--- config.mk ---
export PLATFORM = asap7
export DESIGN_NAME = coax_rx_controller
export DESIGN_NICKNAME = d
export VERILOG_FILES = /design/src/rtl/coax_pkg.sv /design/src/rtl/coax_timeout_counter.sv /design/src/rtl/coax_rx_controller.sv
export SDC_FILE = /design/constraint.sdc
export NUM_CORES = 1
export LEC_CHECK = 0
export BUFFER_PORTS_ARGS = -buffer_cell BUFx2_ASAP7_75t_R
export CAP_MARGIN = 40
export CORE_UTILIZATION = 51
export CORNER = TC
export DETAILED_ROUTE_END_ITERATION = 10
export PLACE_DENSITY = 0.82
export SLEW_MARGIN = 20
export SYNTH_ARGS = -nofsm -noshare
export SYNTH_HDL_FRONTEND = slang
export SYNTH_SLANG_ARGS = --single-unit
--- constraint.sdc ---
# times in ps, capacitances in fF
create_clock -name clk -period 370 [get_ports clk]
set_clock_uncertainty 15 [all_clocks]
set_input_delay 18.5 -clock clk [delete_from_list [all_inputs] [get_ports clk]]
set_output_delay 18.5 -clock clk [all_outputs]
set_load 5 [all_outputs]
--- src/rtl/coax_pkg.sv ---
// Shared coax receive definitions: status codes reported on the host stream
// and the receive controller state encoding.
package coax_pkg;

    // Receiver overflow code, as produced by the buffered receiver itself
    localparam logic [9:0] COAX_STATUS_OVERFLOW = 10'b0000001000;
    // No response activity within the timeout window
    localparam logic [9:0] COAX_STATUS_TIMEOUT  = 10'b0000100000;
    // Response frame longer than the configured word limit
    localparam logic [9:0] COAX_STATUS_LENGTH   = 10'b0001000000;

    typedef enum logic [2:0] {
        ST_IDLE,
        ST_WAIT,
        ST_DRAIN,
        ST_PRESENT,
        ST_ERR,
        ST_CLEAR
    } coax_state_t;

endpackage

--- src/rtl/coax_timeout_counter.sv ---
// Response timeout counter: cleared by load, counts while enabled and
// saturates at TIMEOUT_CYCLES-1, where it flags expiry.
module coax_timeout_counter #(
    parameter int TIMEOUT_CYCLES = 1200
) (
    input  logic clk,
    input  logic reset_n,
    input  logic load,
    input  logic enable,
    output logic expired
);

    localparam int CW = (TIMEOUT_CYCLES > 1) ? $clog2(TIMEOUT_CYCLES) : 1;
    localparam logic [CW-1:0] LAST = CW'(TIMEOUT_CYCLES - 1);

    logic [CW-1:0] count;

    // Count enabled clocks; hold at the terminal value
    always_ff @(posedge clk or negedge reset_n) begin
        if (!reset_n)
            count <= '0;
        else if (load)
            count <= '0;
        else if (enable && (count != LAST))
            count <= count + CW'(1);
    end

    assign expired = enable && !load && (count == LAST);

endmodule

--- src/rtl/coax_rx_controller.sv ---
// Coax receive controller: arms on start, waits for a response with timeout,
// drains the FIFO one word at a time through a hold register onto a
// valid/ready stream, and turns errors/timeouts into one status word
// followed by a one-cycle receiver clear.
// Optional build macro: COAX_RX_CONTROLLER_LENGTH_LIMIT_EN enables a per-frame
// word limit of MAX_WORDS.
module coax_rx_controller
    import coax_pkg::*;
#(
    parameter int TIMEOUT_CYCLES = 1200,
    parameter int MAX_WORDS      = 256
) (
    input  logic       clk,
    input  logic       reset_n,
    input  logic       start,
    input  logic       rx_active,
    input  logic       rx_error,
    input  logic [9:0] rx_data,
    input  logic       rx_empty,
    output logic       rx_read_strobe,
    output logic       rx_reset,
    output logic [9:0] out_data,
    output logic       out_valid,
    input  logic       out_ready,
    output logic       out_last,
    output logic       out_error,
    output logic       busy
);

    coax_state_t state, state_n;

    logic       hold_valid;
    logic [9:0] hold_data;
    logic       last_q;
    logic [9:0] err_code;
    logic       got_word;

    logic       pop;
    logic       hold_ld, hold_clr;
    logic       last_ld, last_val;
    logic       err_ld;
    logic [9:0] err_val;
    logic       tmo_expired;

`ifdef COAX_RX_CONTROLLER_LENGTH_LIMIT_EN
    localparam int WCW = ($clog2(MAX_WORDS + 2) > 8) ? $clog2(MAX_WORDS + 2) : 8;
    localparam logic [WCW-1:0] WLIMIT = WCW'(MAX_WORDS);
    logic [WCW-1:0] word_cnt;
    logic           over_limit;
    assign over_limit = (word_cnt == WLIMIT);
`else
    logic unused_max_words;
    assign unused_max_words = (MAX_WORDS > 0);
`endif

    // Timeout runs in WAIT and in DRAIN until the first word is captured
    coax_timeout_counter #(.TIMEOUT_CYCLES(TIMEOUT_CYCLES)) u_tmo (
        .clk     (clk),
        .reset_n (reset_n),
        .load    (state == ST_IDLE),
        .enable  ((state == ST_WAIT) || ((state == ST_DRAIN) && !got_word)),
        .expired (tmo_expired)
    );

    // State register
    always_ff @(posedge clk or negedge reset_n) begin
        if (!reset_n)
            state <= ST_IDLE;
        else
            state <= state_n;
    end

    // Next state and datapath controls
    always_comb begin
        state_n  = state;
        pop      = 1'b0;
        hold_ld  = 1'b0;
        hold_clr = 1'b0;
        last_ld  = 1'b0;
        last_val = 1'b0;
        err_ld   = 1'b0;
        err_val  = rx_data;
        case (state)
            ST_IDLE: begin
                if (start)
                    state_n = ST_WAIT;
            end
            ST_WAIT: begin
                if (rx_error) begin
                    err_ld  = 1'b1;
                    state_n = ST_ERR;
                end else if (rx_active || !rx_empty) begin
                    state_n = ST_DRAIN;
                end else if (tmo_expired) begin
                    err_ld  = 1'b1;
                    err_val = COAX_STATUS_TIMEOUT;
                    state_n = ST_ERR;
                end
            end
            ST_DRAIN: begin
                if (rx_error) begin
                    hold_clr = 1'b1;
                    err_ld   = 1'b1;
                    state_n  = ST_ERR;
                end else if (!hold_valid) begin
                    if (!rx_empty) begin
                        pop = 1'b1;
`ifdef COAX_RX_CONTROLLER_LENGTH_LIMIT_EN
                        // The popped over-limit word is dropped, not held
                        if (over_limit) begin
                            err_ld  = 1'b1;
                            err_val = COAX_STATUS_LENGTH;
                            state_n = ST_ERR;
                        end else begin
                            hold_ld = 1'b1;
                        end
`else
                        hold_ld = 1'b1;
`endif
                    end else if (tmo_expired) begin
                        // Empty frame: nothing ever arrived
                        err_ld  = 1'b1;
                        err_val = COAX_STATUS_TIMEOUT;
                        state_n = ST_ERR;
                    end
                end else if (!rx_empty) begin
                    last_ld  = 1'b1;
                    last_val = 1'b0;
                    state_n  = ST_PRESENT;
                end else if (!rx_active) begin
                    // Frame ended and FIFO is dry: held word is the last one
                    last_ld  = 1'b1;
                    last_val = 1'b1;
                    state_n  = ST_PRESENT;
                end
            end
            ST_PRESENT: begin
                if (rx_error) begin
                    hold_clr = 1'b1;
                    err_ld   = 1'b1;
                    state_n  = ST_ERR;
                end else if (out_ready) begin
                    hold_clr = 1'b1;
                    state_n  = last_q ? ST_IDLE : ST_DRAIN;
                end
            end
            ST_ERR: begin
                if (out_ready)
                    state_n = ST_CLEAR;
            end
            ST_CLEAR: begin
                state_n = ST_IDLE;
            end
            default: state_n = ST_IDLE;
        endcase
    end

    // Hold register, last flag, status code and first-word tracking
    always_ff @(posedge clk or negedge reset_n) begin
        if (!reset_n) begin
            hold_valid <= 1'b0;
            hold_data  <= '0;
            last_q     <= 1'b0;
            err_code   <= '0;
            got_word   <= 1'b0;
        end else begin
            if (hold_clr) begin
                hold_valid <= 1'b0;
            end else if (hold_ld) begin
                hold_valid <= 1'b1;
                hold_data  <= rx_data;
            end
            if (last_ld)
                last_q <= last_val;
            if (err_ld)
                err_code <= err_val;
            if (state == ST_IDLE)
                got_word <= 1'b0;
            else if (hold_ld)
                got_word <= 1'b1;
        end
    end

`ifdef COAX_RX_CONTROLLER_LENGTH_LIMIT_EN
    // Words captured in the current frame
    always_ff @(posedge clk or negedge reset_n) begin
        if (!reset_n)
            word_cnt <= '0;
        else if (state == ST_IDLE)
            word_cnt <= '0;
        else if (hold_ld)
            word_cnt <= word_cnt + WCW'(1);
    end
`endif

    assign rx_read_strobe = pop;
    assign rx_reset       = (state == ST_CLEAR);
    assign out_valid      = (state == ST_PRESENT) || (state == ST_ERR);
    assign out_error      = (state == ST_ERR);
    assign out_last       = (state == ST_ERR) || ((state == ST_PRESENT) && last_q);
    assign out_data       = (state == ST_ERR)     ? err_code  :
                            (state == ST_PRESENT) ? hold_data : '0;
    assign busy           = (state != ST_IDLE);

endmodule

# Yosys cells after proc, flatten, opt, wreduce, memory -nomap -nowiden
# Index checks and enable logic that the tools add are counted.
# op_classes
bitwise,1
muxes,52
addsub,1
shifts,0
div,0
n_mul,0
eq_ne,12
magnitude_cmp,0
reduce_logical,19
# ops
op,count
$mux W10,8
$mux W3,12
$mux W1,25
$mux W11,2
$pmux W10 S2,1
$pmux W3 S5,1
$add A11 B1 Y11 const B,1
$eq A11 B11 Y1 const B,1
$ne A11 B11 Y1 const B,1
$eq A3 B2 Y1 const B,2
$eq A3 B3 Y1 const B,2
$reduce_bool A2 Y1,3
$logic_and A1 B1 Y1,5
$ne A5 B5 Y1 const B,1
$reduce_and A5 Y1,1
$logic_or A1 B1 Y1,4
$ne A2 B2 Y1 const B,2
$ne A4 B4 Y1 const B,1
$eq A3 B1 Y1 const B,1
$logic_not A1 Y1,3
$logic_not A3 Y1,1
$ne A3 B3 Y1 const B,1
$pmux W1 S3,1
$reduce_bool A3 Y1,1
other kinds (4),4
# totals
ram_bits,0
ff_bits,37
latchBits,0
wordCells,92
rom_bits,0
output_inout_bits,16
in_bits,17
mem_count,0

# Depth between registers and ports, before layout
# Gate-level depths: netlist of run 1.
# logic_depth
ltp_word,10
depth_mapped,9
ltp_nobuf,6

# By module
# Synthesis of run 1 repeated with hierarchy kept, for this count alone.
# hier_totals
cells_unflattened,210
hier_area_um2,30.910
# by_module_without_submodules
mod,instances,area_per_inst_um2,cells_each,seq_area_each_um2
coax_rx_controller,1,22.307,153,9.856
coax_timeout_counter,1,8.602,57,4.170

# Worst setup path after synthesis of run 1
# Ideal clock, no wire load.
# synth_timing
path_kind,register to register
from,register state[2]
to,register u_tmo.count[8]
path_buffers,0
path_stages_with_launch,7
arrival_time_ps,289.6
setup_time_ps,18.9
required_time_ps,336.1
synth_period_minus_slack_ps,323.5
setup_slack_ps,46.5
path_cell_list,DFFASRHQNx1 INVx1 OR4x1 AND2x2 OR5x1 XOR2x2 AND2x2
# synth_between
elab_chain_cells,5
elab_cells_between_ends,8
classes_between,eq/ne (2); mux (1); reduce/logical (5)
# synth_lines
item,line,rtl
"start, declared",coax_rx_controller.sv:30,"coax_state_t state, state_n;"
"start signal, assigned",coax_rx_controller.sv:70,state <= state_n;
$eq A3 B2 Y1,coax_rx_controller.sv:61,".enable ((state == ST_WAIT) || ((state == ST_DRAIN) && !got_word)),"
$logic_and A1 B1 Y1,coax_rx_controller.sv:61,
$logic_or A1 B1 Y1,coax_rx_controller.sv:61,
$logic_and A1 B1 Y1,coax_timeout_counter.sv:24,else if (enable && (count != LAST))
$reduce_bool A2 Y1 (no source line),n/a,
"end signal, assigned",coax_timeout_counter.sv:25,count <= count + CW'(1);
"end, declared",coax_timeout_counter.sv:16,logic [CW-1:0] count;
# Several ways; a longest one is shown, not always the timed one.
# A chain may end at the register's enable or synchronous reset.

# Final worst setup path of run 1
# layout_timing
from,register state[1]
to,output port rx_read_strobe
# layout_between
elab_chain_cells,2
# layout_lines
item,line,rtl
$eq A3 B2 Y1,coax_rx_controller.sv:83,case (state)
$mux W1,coax_rx_controller.sv:83,
"end, declared",coax_rx_controller.sv:20,"output logic rx_read_strobe,"
# Every way passes these cells.

==> flow_summary.ini, run 1 <==
[floorplanning]
coreArea_sq_um = 58.4
dieHeight_um = 9.75
dieArea_sq_um = 95.1
fp-row-count = 28
initial_core_util_pct = 52.5
ios = 33
die_x_um = 9.75

[detailed_routing]
drc_errors = 0
m2_length_um = 199
firstDrtPassIters = 2
wl_m3_um = 327
routedWlPerCell_um = 1.61
postRouteWirelength_um = 619
postRouteAntennaNets = 0
vias_per_cell = 6.32
drtIter0Drc = 41
dr_wl_m4_um = 68
vias = 2425

[cts]
cts_tree = done
clock_path_buffers = 2
cts_inserted_buffers = 5
cts.sinks = 37
htreeDepth = 2
clk_pin_slew_ps = 39
clock_tree.root_cell = BUFx2
insertion_delay_ps = 54

[logic_synthesis]
yosys.area_share.xor_xnor_pct = 1.62
synth_area_leader_cell = DFFASRHQNx1
synth_area_sq_um = 30.6
yosys_register_bits = 37
synth_warnings = 1
ys_types = 31
avgSynthCellArea_sq_um = 0.147
synth_fa_ha_area_share_pct = 0
synth-compound-area-share_pct = 22.6
ys_seq_area_share_pct = 45.8
synth_comb_area_leader = simple AND/OR/NAND/NOR gates
syn_inst = 209
synth_area_leaders = DFFASRHQNx1, AOI21x1, NAND2x1, OAI22x1, AND3x1
synth_top_area_share_pct = 45.8
synth-simple-area-share_pct = 23.7

[sta]
min_period_over_period_pct = 95.1
slew_violations = 0
fin_tns_setup_ps = 0
grt_setup_unrepaired = no
fin_ws_ps = 18.0
fin_crit_ps = 352
clock.fmax_mhz = 2840
slew_headroom_pct = 50.1
hold_viol_final = 0
tightest_slew_ps = 160
setup_viol_count_final = 0

[critical_path]
worstReg2RegStart = state[2]
critPathKind = flop to output port
required_ps = 337
endpoint_kind = output port
cp-startpoint = state[1]
worstPathArrival_ps = 319
cp_max_fo = 24
cp-start-kind = flop

[global_route]
grt_pass1_vias = 2337
grt_usage_pct = 8.33
grt_max_degree = 38
grt_pass1_wl_um = 1030
grt_remaining_overflow = 0

[power]
p_leak_nw = 27.9
power_density_nw_per_um2 = 15500
ir_drop_mv = 3.80

[finish]
syn_to_final_growth_pct = 30.4
drive_gt1_share_pct = 38.1
nNetsFinal = 344
layout_commonest_cell = BUFx2
antenna_cells = 0
layout_common_cells = BUFx2, DFFASRHQNx1, TIEHIx1, NAND2x1, INVx1

[place]
port_buffers = 32
hpwl_um = 398
gp_congestion = 0.550
pre_cts_ws_ps = 33.0

[run_status]
status = finished, final reports clean

[run]
drv_cap = 0

[worst_hold_path]
min_path_type = primary input to async pin
==> through the flow <==
step / total power, mW / std cells / utilization (%) / cell area (sq um) / hold WS [ps]
after floorplan: 0.473 / 245 / - / 32.2 / -17.7
after global placement: 0.525 / 330 / 61.5 / 35.9 / 30.3
after detailed placement: 0.528 / 330 / 61.5 / 35.9 / 30.4
after CTS: 0.617 / 383 / 68.3 / 39.9 / 0.557
after global routing: 0.642 / 384 / 68.4 / 39.9 / 0.906
final: 0.620 / 384 / 68.4 / 39.9 / 2.40
==> cell usage after synthesis (all sizes together) <==
master and n:
NAND2 19, AND2 6, AND3 14, AOI22 1, AO211 1, AO221 2, AND4 4, XOR2 1
XNOR2 2, OR2 5, AND5 1, AO32 1, OR4 6, OAI21 4, DFFASRHQN 37, BUF 12
OA21 12, OR5 4, OAI22 10, TIEHI 1, AO21 14, NOR2 14, AOI21 14, INV 17
OR3 6, OA211 1
==> layout make-up <==
| type | count | area [sq um] |
|---|---|---|
| multi-input combinational | 142 | 14.7 |
| inverter | 17 | 0.758 |
| sequential | 37 | 14.0 |
| tap | 56 | 1.63 |
| tie | 37 | 1.62 |
| clock inverter | 2 | 0.160 |
| clock buffer | 6 | 0.539 |
| timing repair buffer | 87 | 6.53 |
| fill | 315 | 18.4 |
==> worst max-delay path, stage by stage (launching register included) <==
cell,delay (ps)
DFFASRHQNx1,67
INVx1,32
AND4x1,53
AND3x1,35
BUFx6f,32
BUFx2,37
==> path summary, 6_finish.rpt <==
path,to,slack (ps),cells after the start
setup / recovery,rx_read_strobe,18,5
hold / removal,hold_data[2],2,3
setup reg to reg,u_tmo.count[8],20,6
hold reg to reg,err_code[2],57,2
max in group asynchronous,u_tmo.count[8],299,3
min in group clk,err_code[4],3,5
==> flip-flops by register name, summed over array words and instances, names as in the netlist <==
register     flops
err_code        10
last_q           1
u_tmo.count     11
hold_valid       1
state            3
hold_data       10
got_word         1
==> logic make-up (layout without fill, tap and decap cells) <==
kind of cell / Yosys count / in the layout
other: 1 / 37
DFF: 37 / 37
AOI/OAI and AO/OA: 60 / 60
buffers and inverters: 29 / 112
and+or+nand+nor: 79 / 79
xor gates and xnor gates: 3 / 3
==> power by group <==
| part | internal, mW | total [mW] | switching [mW] |
|---|---|---|---|
| logic | 0.156 | 0.348 | 0.192 |
| clock network | 0.0252 | 0.0674 | 0.0422 |
| registers | 0.166 | 0.205 | 0.0398 |
==> timing repair <==
| item | 4_1_cts | 5_1_grt |
|---|---|---|
| setup buffers | 0 | 0 |
| hold endpoints to repair | 60 | 1 |
| endpoints found under the setup margin | 0 | 11 |
| gates resized for setup | 0 | 1 |
| hold buffers | 45 | 1 |
==> per-layer routing <==
layer	share of wire, %	vias up	GRT usage [%]
M7	0	-	0
M6	0	0	0
M5	4.0	0	3.30
M4	11	32	2.36
M3	53	163	17.7
M2	32	1302	17.0
M1	-	928	-
No activity file was read; power rests on OpenSTA's default activity.
==> run 2, diff against run 1 <==
--- a/config.mk
+++ b/config.mk
@@ -7,10 +7,12 @@
 export LEC_CHECK = 0
 export BUFFER_PORTS_ARGS = -buffer_cell BUFx2_ASAP7_75t_R
 export CAP_MARGIN = 40
-export CORE_UTILIZATION = 51
+export CELL_PAD_IN_SITES_DETAIL_PLACEMENT = 1
+export CELL_PAD_IN_SITES_GLOBAL_PLACEMENT = 2
+export CORE_UTILIZATION = 39
 export CORNER = TC
 export DETAILED_ROUTE_END_ITERATION = 10
-export PLACE_DENSITY = 0.82
+export PLACE_DENSITY = 0.89
 export SLEW_MARGIN = 20
 export SYNTH_ARGS = -nofsm -noshare
 export SYNTH_HDL_FRONTEND = slang
==> flow_summary.ini, run 2 (synthesis results as in run 1) <==
[run_status]
status = finished, final reports clean

[power]
ir_drop_mv = 3.47
switching_share_pct = 43.9
power_density_nw_per_um2 = 15400
p_comb_share_pct = 56.9
seqPwrFrac_pct = 32.7
p_leak_nw = 27.9
p_int_mw = 0.347
power.share.clock_pct = 10.4
netSwitchingPower_mw = 0.271
p_total_mw = 0.618

[finish]
nNetsFinal = 344
reg.largest.list = u_tmo.count: 11 flops, err_code: 10 flops, hold_data: 10 flops
largest_reg_flops = 11
layout_commonest_cell = BUFx2
regMostFlops = u_tmo.count
layout_common_cells = BUFx2, DFFASRHQNx1, TIEHIx1, NAND2x1, INVx1
nFillCells = 545
post-route-util_pct = 52.7
antenna_cells = 0
syn_to_final_growth_pct = 30.9
drive_gt1_share_pct = 37.6

[critical_path]
cp-startpoint = state[0]
crit_path_end = rx_read_strobe
required_ps = 337
cp-start-kind = flop
worstReg2RegStart = state[1]
critPathKind = flop to output port
r2r_cells = 6
rrSetupSlack_ps = 45
endpoint_kind = output port
worstPathArrival_ps = 308
r2r_end = u_tmo.count[8]
cp_max_fo = 24

[sta]
fin_tns_setup_ps = 0
tightest_slew_ps = 161
slew_headroom_pct = 49.7
fin_crit_ps = 341
clock.fmax_mhz = 2930
grt_setup_unrepaired = no
min_period_over_period_pct = 92.3
hold_viol_final = 0
slew_violations = 0
setup_viol_count_final = 0

[floorplanning]
ios = 33
fp-row-count = 32
initial_core_util_pct = 40.3
coreArea_sq_um = 76.0
dieHeight_um = 10.9
die_x_um = 10.9
dieArea_sq_um = 118

[place]
gp_congestion = 0.528
hpwl_um = 453
port_buffers = 32

[detailed_routing]
routedWlPerCell_um = 1.73
vias_per_cell = 6.12
firstDrtPassIters = 4
vias = 2391
drtIter0Drc = 37
drc_errors = 0
postRouteAntennaNets = 0
postRouteWirelength_um = 676

[worst_hold_path]
min_path_type = primary input to async pin

[cts]
cts_resized = 0
cts_inserted_buffers = 5
clk_pin_slew_ps = 35
cts_tree = done
insertion_delay_ps = 53
clock_path_buffers = 2
clock_tree.root_cell = BUFx2
htreeDepth = 2
cts.sinks = 37

[global_route]
grt_remaining_overflow = 0
grt_pass1_wl_um = 1110
grt_max_degree = 38
grt_usage_pct = 7.14
grt_pass1_vias = 2364

[run]
drv_cap = 0
run 2: changes by cell type in the layout (fill, tap and decap cells not counted), sizes merged:
cell | before | now
INV | 19 | 18
run 2: area by class of cell:
type,instances,area (sq um),share of cell area [%]
Inverter,17,0.758,1.89
Sequential cell,37,14.0,35.0
Timing Repair Buffer,87,6.55,16.3
Tie cell,37,1.62,4.03
Multi-Input combinational cell,142,14.7,36.6
Clock buffer,6,0.539,1.34
Tap cell,64,1.87,4.65
Clock inverter,1,0.0875,0.218
run 2: worst max-delay path, stage by stage, from the launching register on:
cell and delay (ps):
DFFASRHQNx1 68, BUFx3 31, AND4x1 47, AND3x1 35, BUFx6f 31, BUFx2 36
run 2: metal layers:
layer / vias up / global-route usage, % / routed length, um
M6: 0 / 0 / 0
M1: 926 / - / -
M3: 109 / 14.5 / 349
M4: 22 / 2.71 / 49
M7: - / 0 / 0
M5: 0 / 2.29 / 21
M2: 1334 / 15.3 / 256
run 2: how the worst min path moves through the flow:
stage                           from           end  slack, ps  cells past startpoint
after global routing      rx_data[0]   err_code[0]        0.2                      5
after CTS                 rx_data[1]   err_code[1]        0.8                      5
after floorplan              reset_n   err_code[0]        -18                      0
after global placement    rx_data[3]  hold_data[3]         30                      2
final                        reset_n  hold_data[7]          3                      3
after detailed placement  rx_data[8]  hold_data[8]         31                      2
run 2: what timing repair did:
| action | in CTS | in global routing |
|---|---|---|
| hold endpoints to repair | 59 | 2 |
| setup buffers | 0 | 0 |
| hold buffers | 43 | 2 |
run 2: metrics by stage:
step           hold slack, ps  setup WS [ps]  area, sq um  cells
2_1_floorplan           -17.7           46.5         32.2    245
3_3_place_gp             30.5           53.5         36.2    339
3_5_place_dp             30.8           52.7         36.2    339
4_1_cts                 0.765           28.0         40.0    389
5_1_grt                 0.178           14.8         40.1    391
6_report                 3.43           28.6         40.1    391
run 2: power groups by stage:
stage               registers (mW)  logic [mW]  clock network (mW)
finish                       0.202       0.352              0.0642
global route                 0.205       0.369              0.0678
CTS                          0.202       0.352              0.0654
detailed placement           0.205       0.328                   0
global placement             0.205       0.326                   0
floorplan                    0.202       0.271                   0
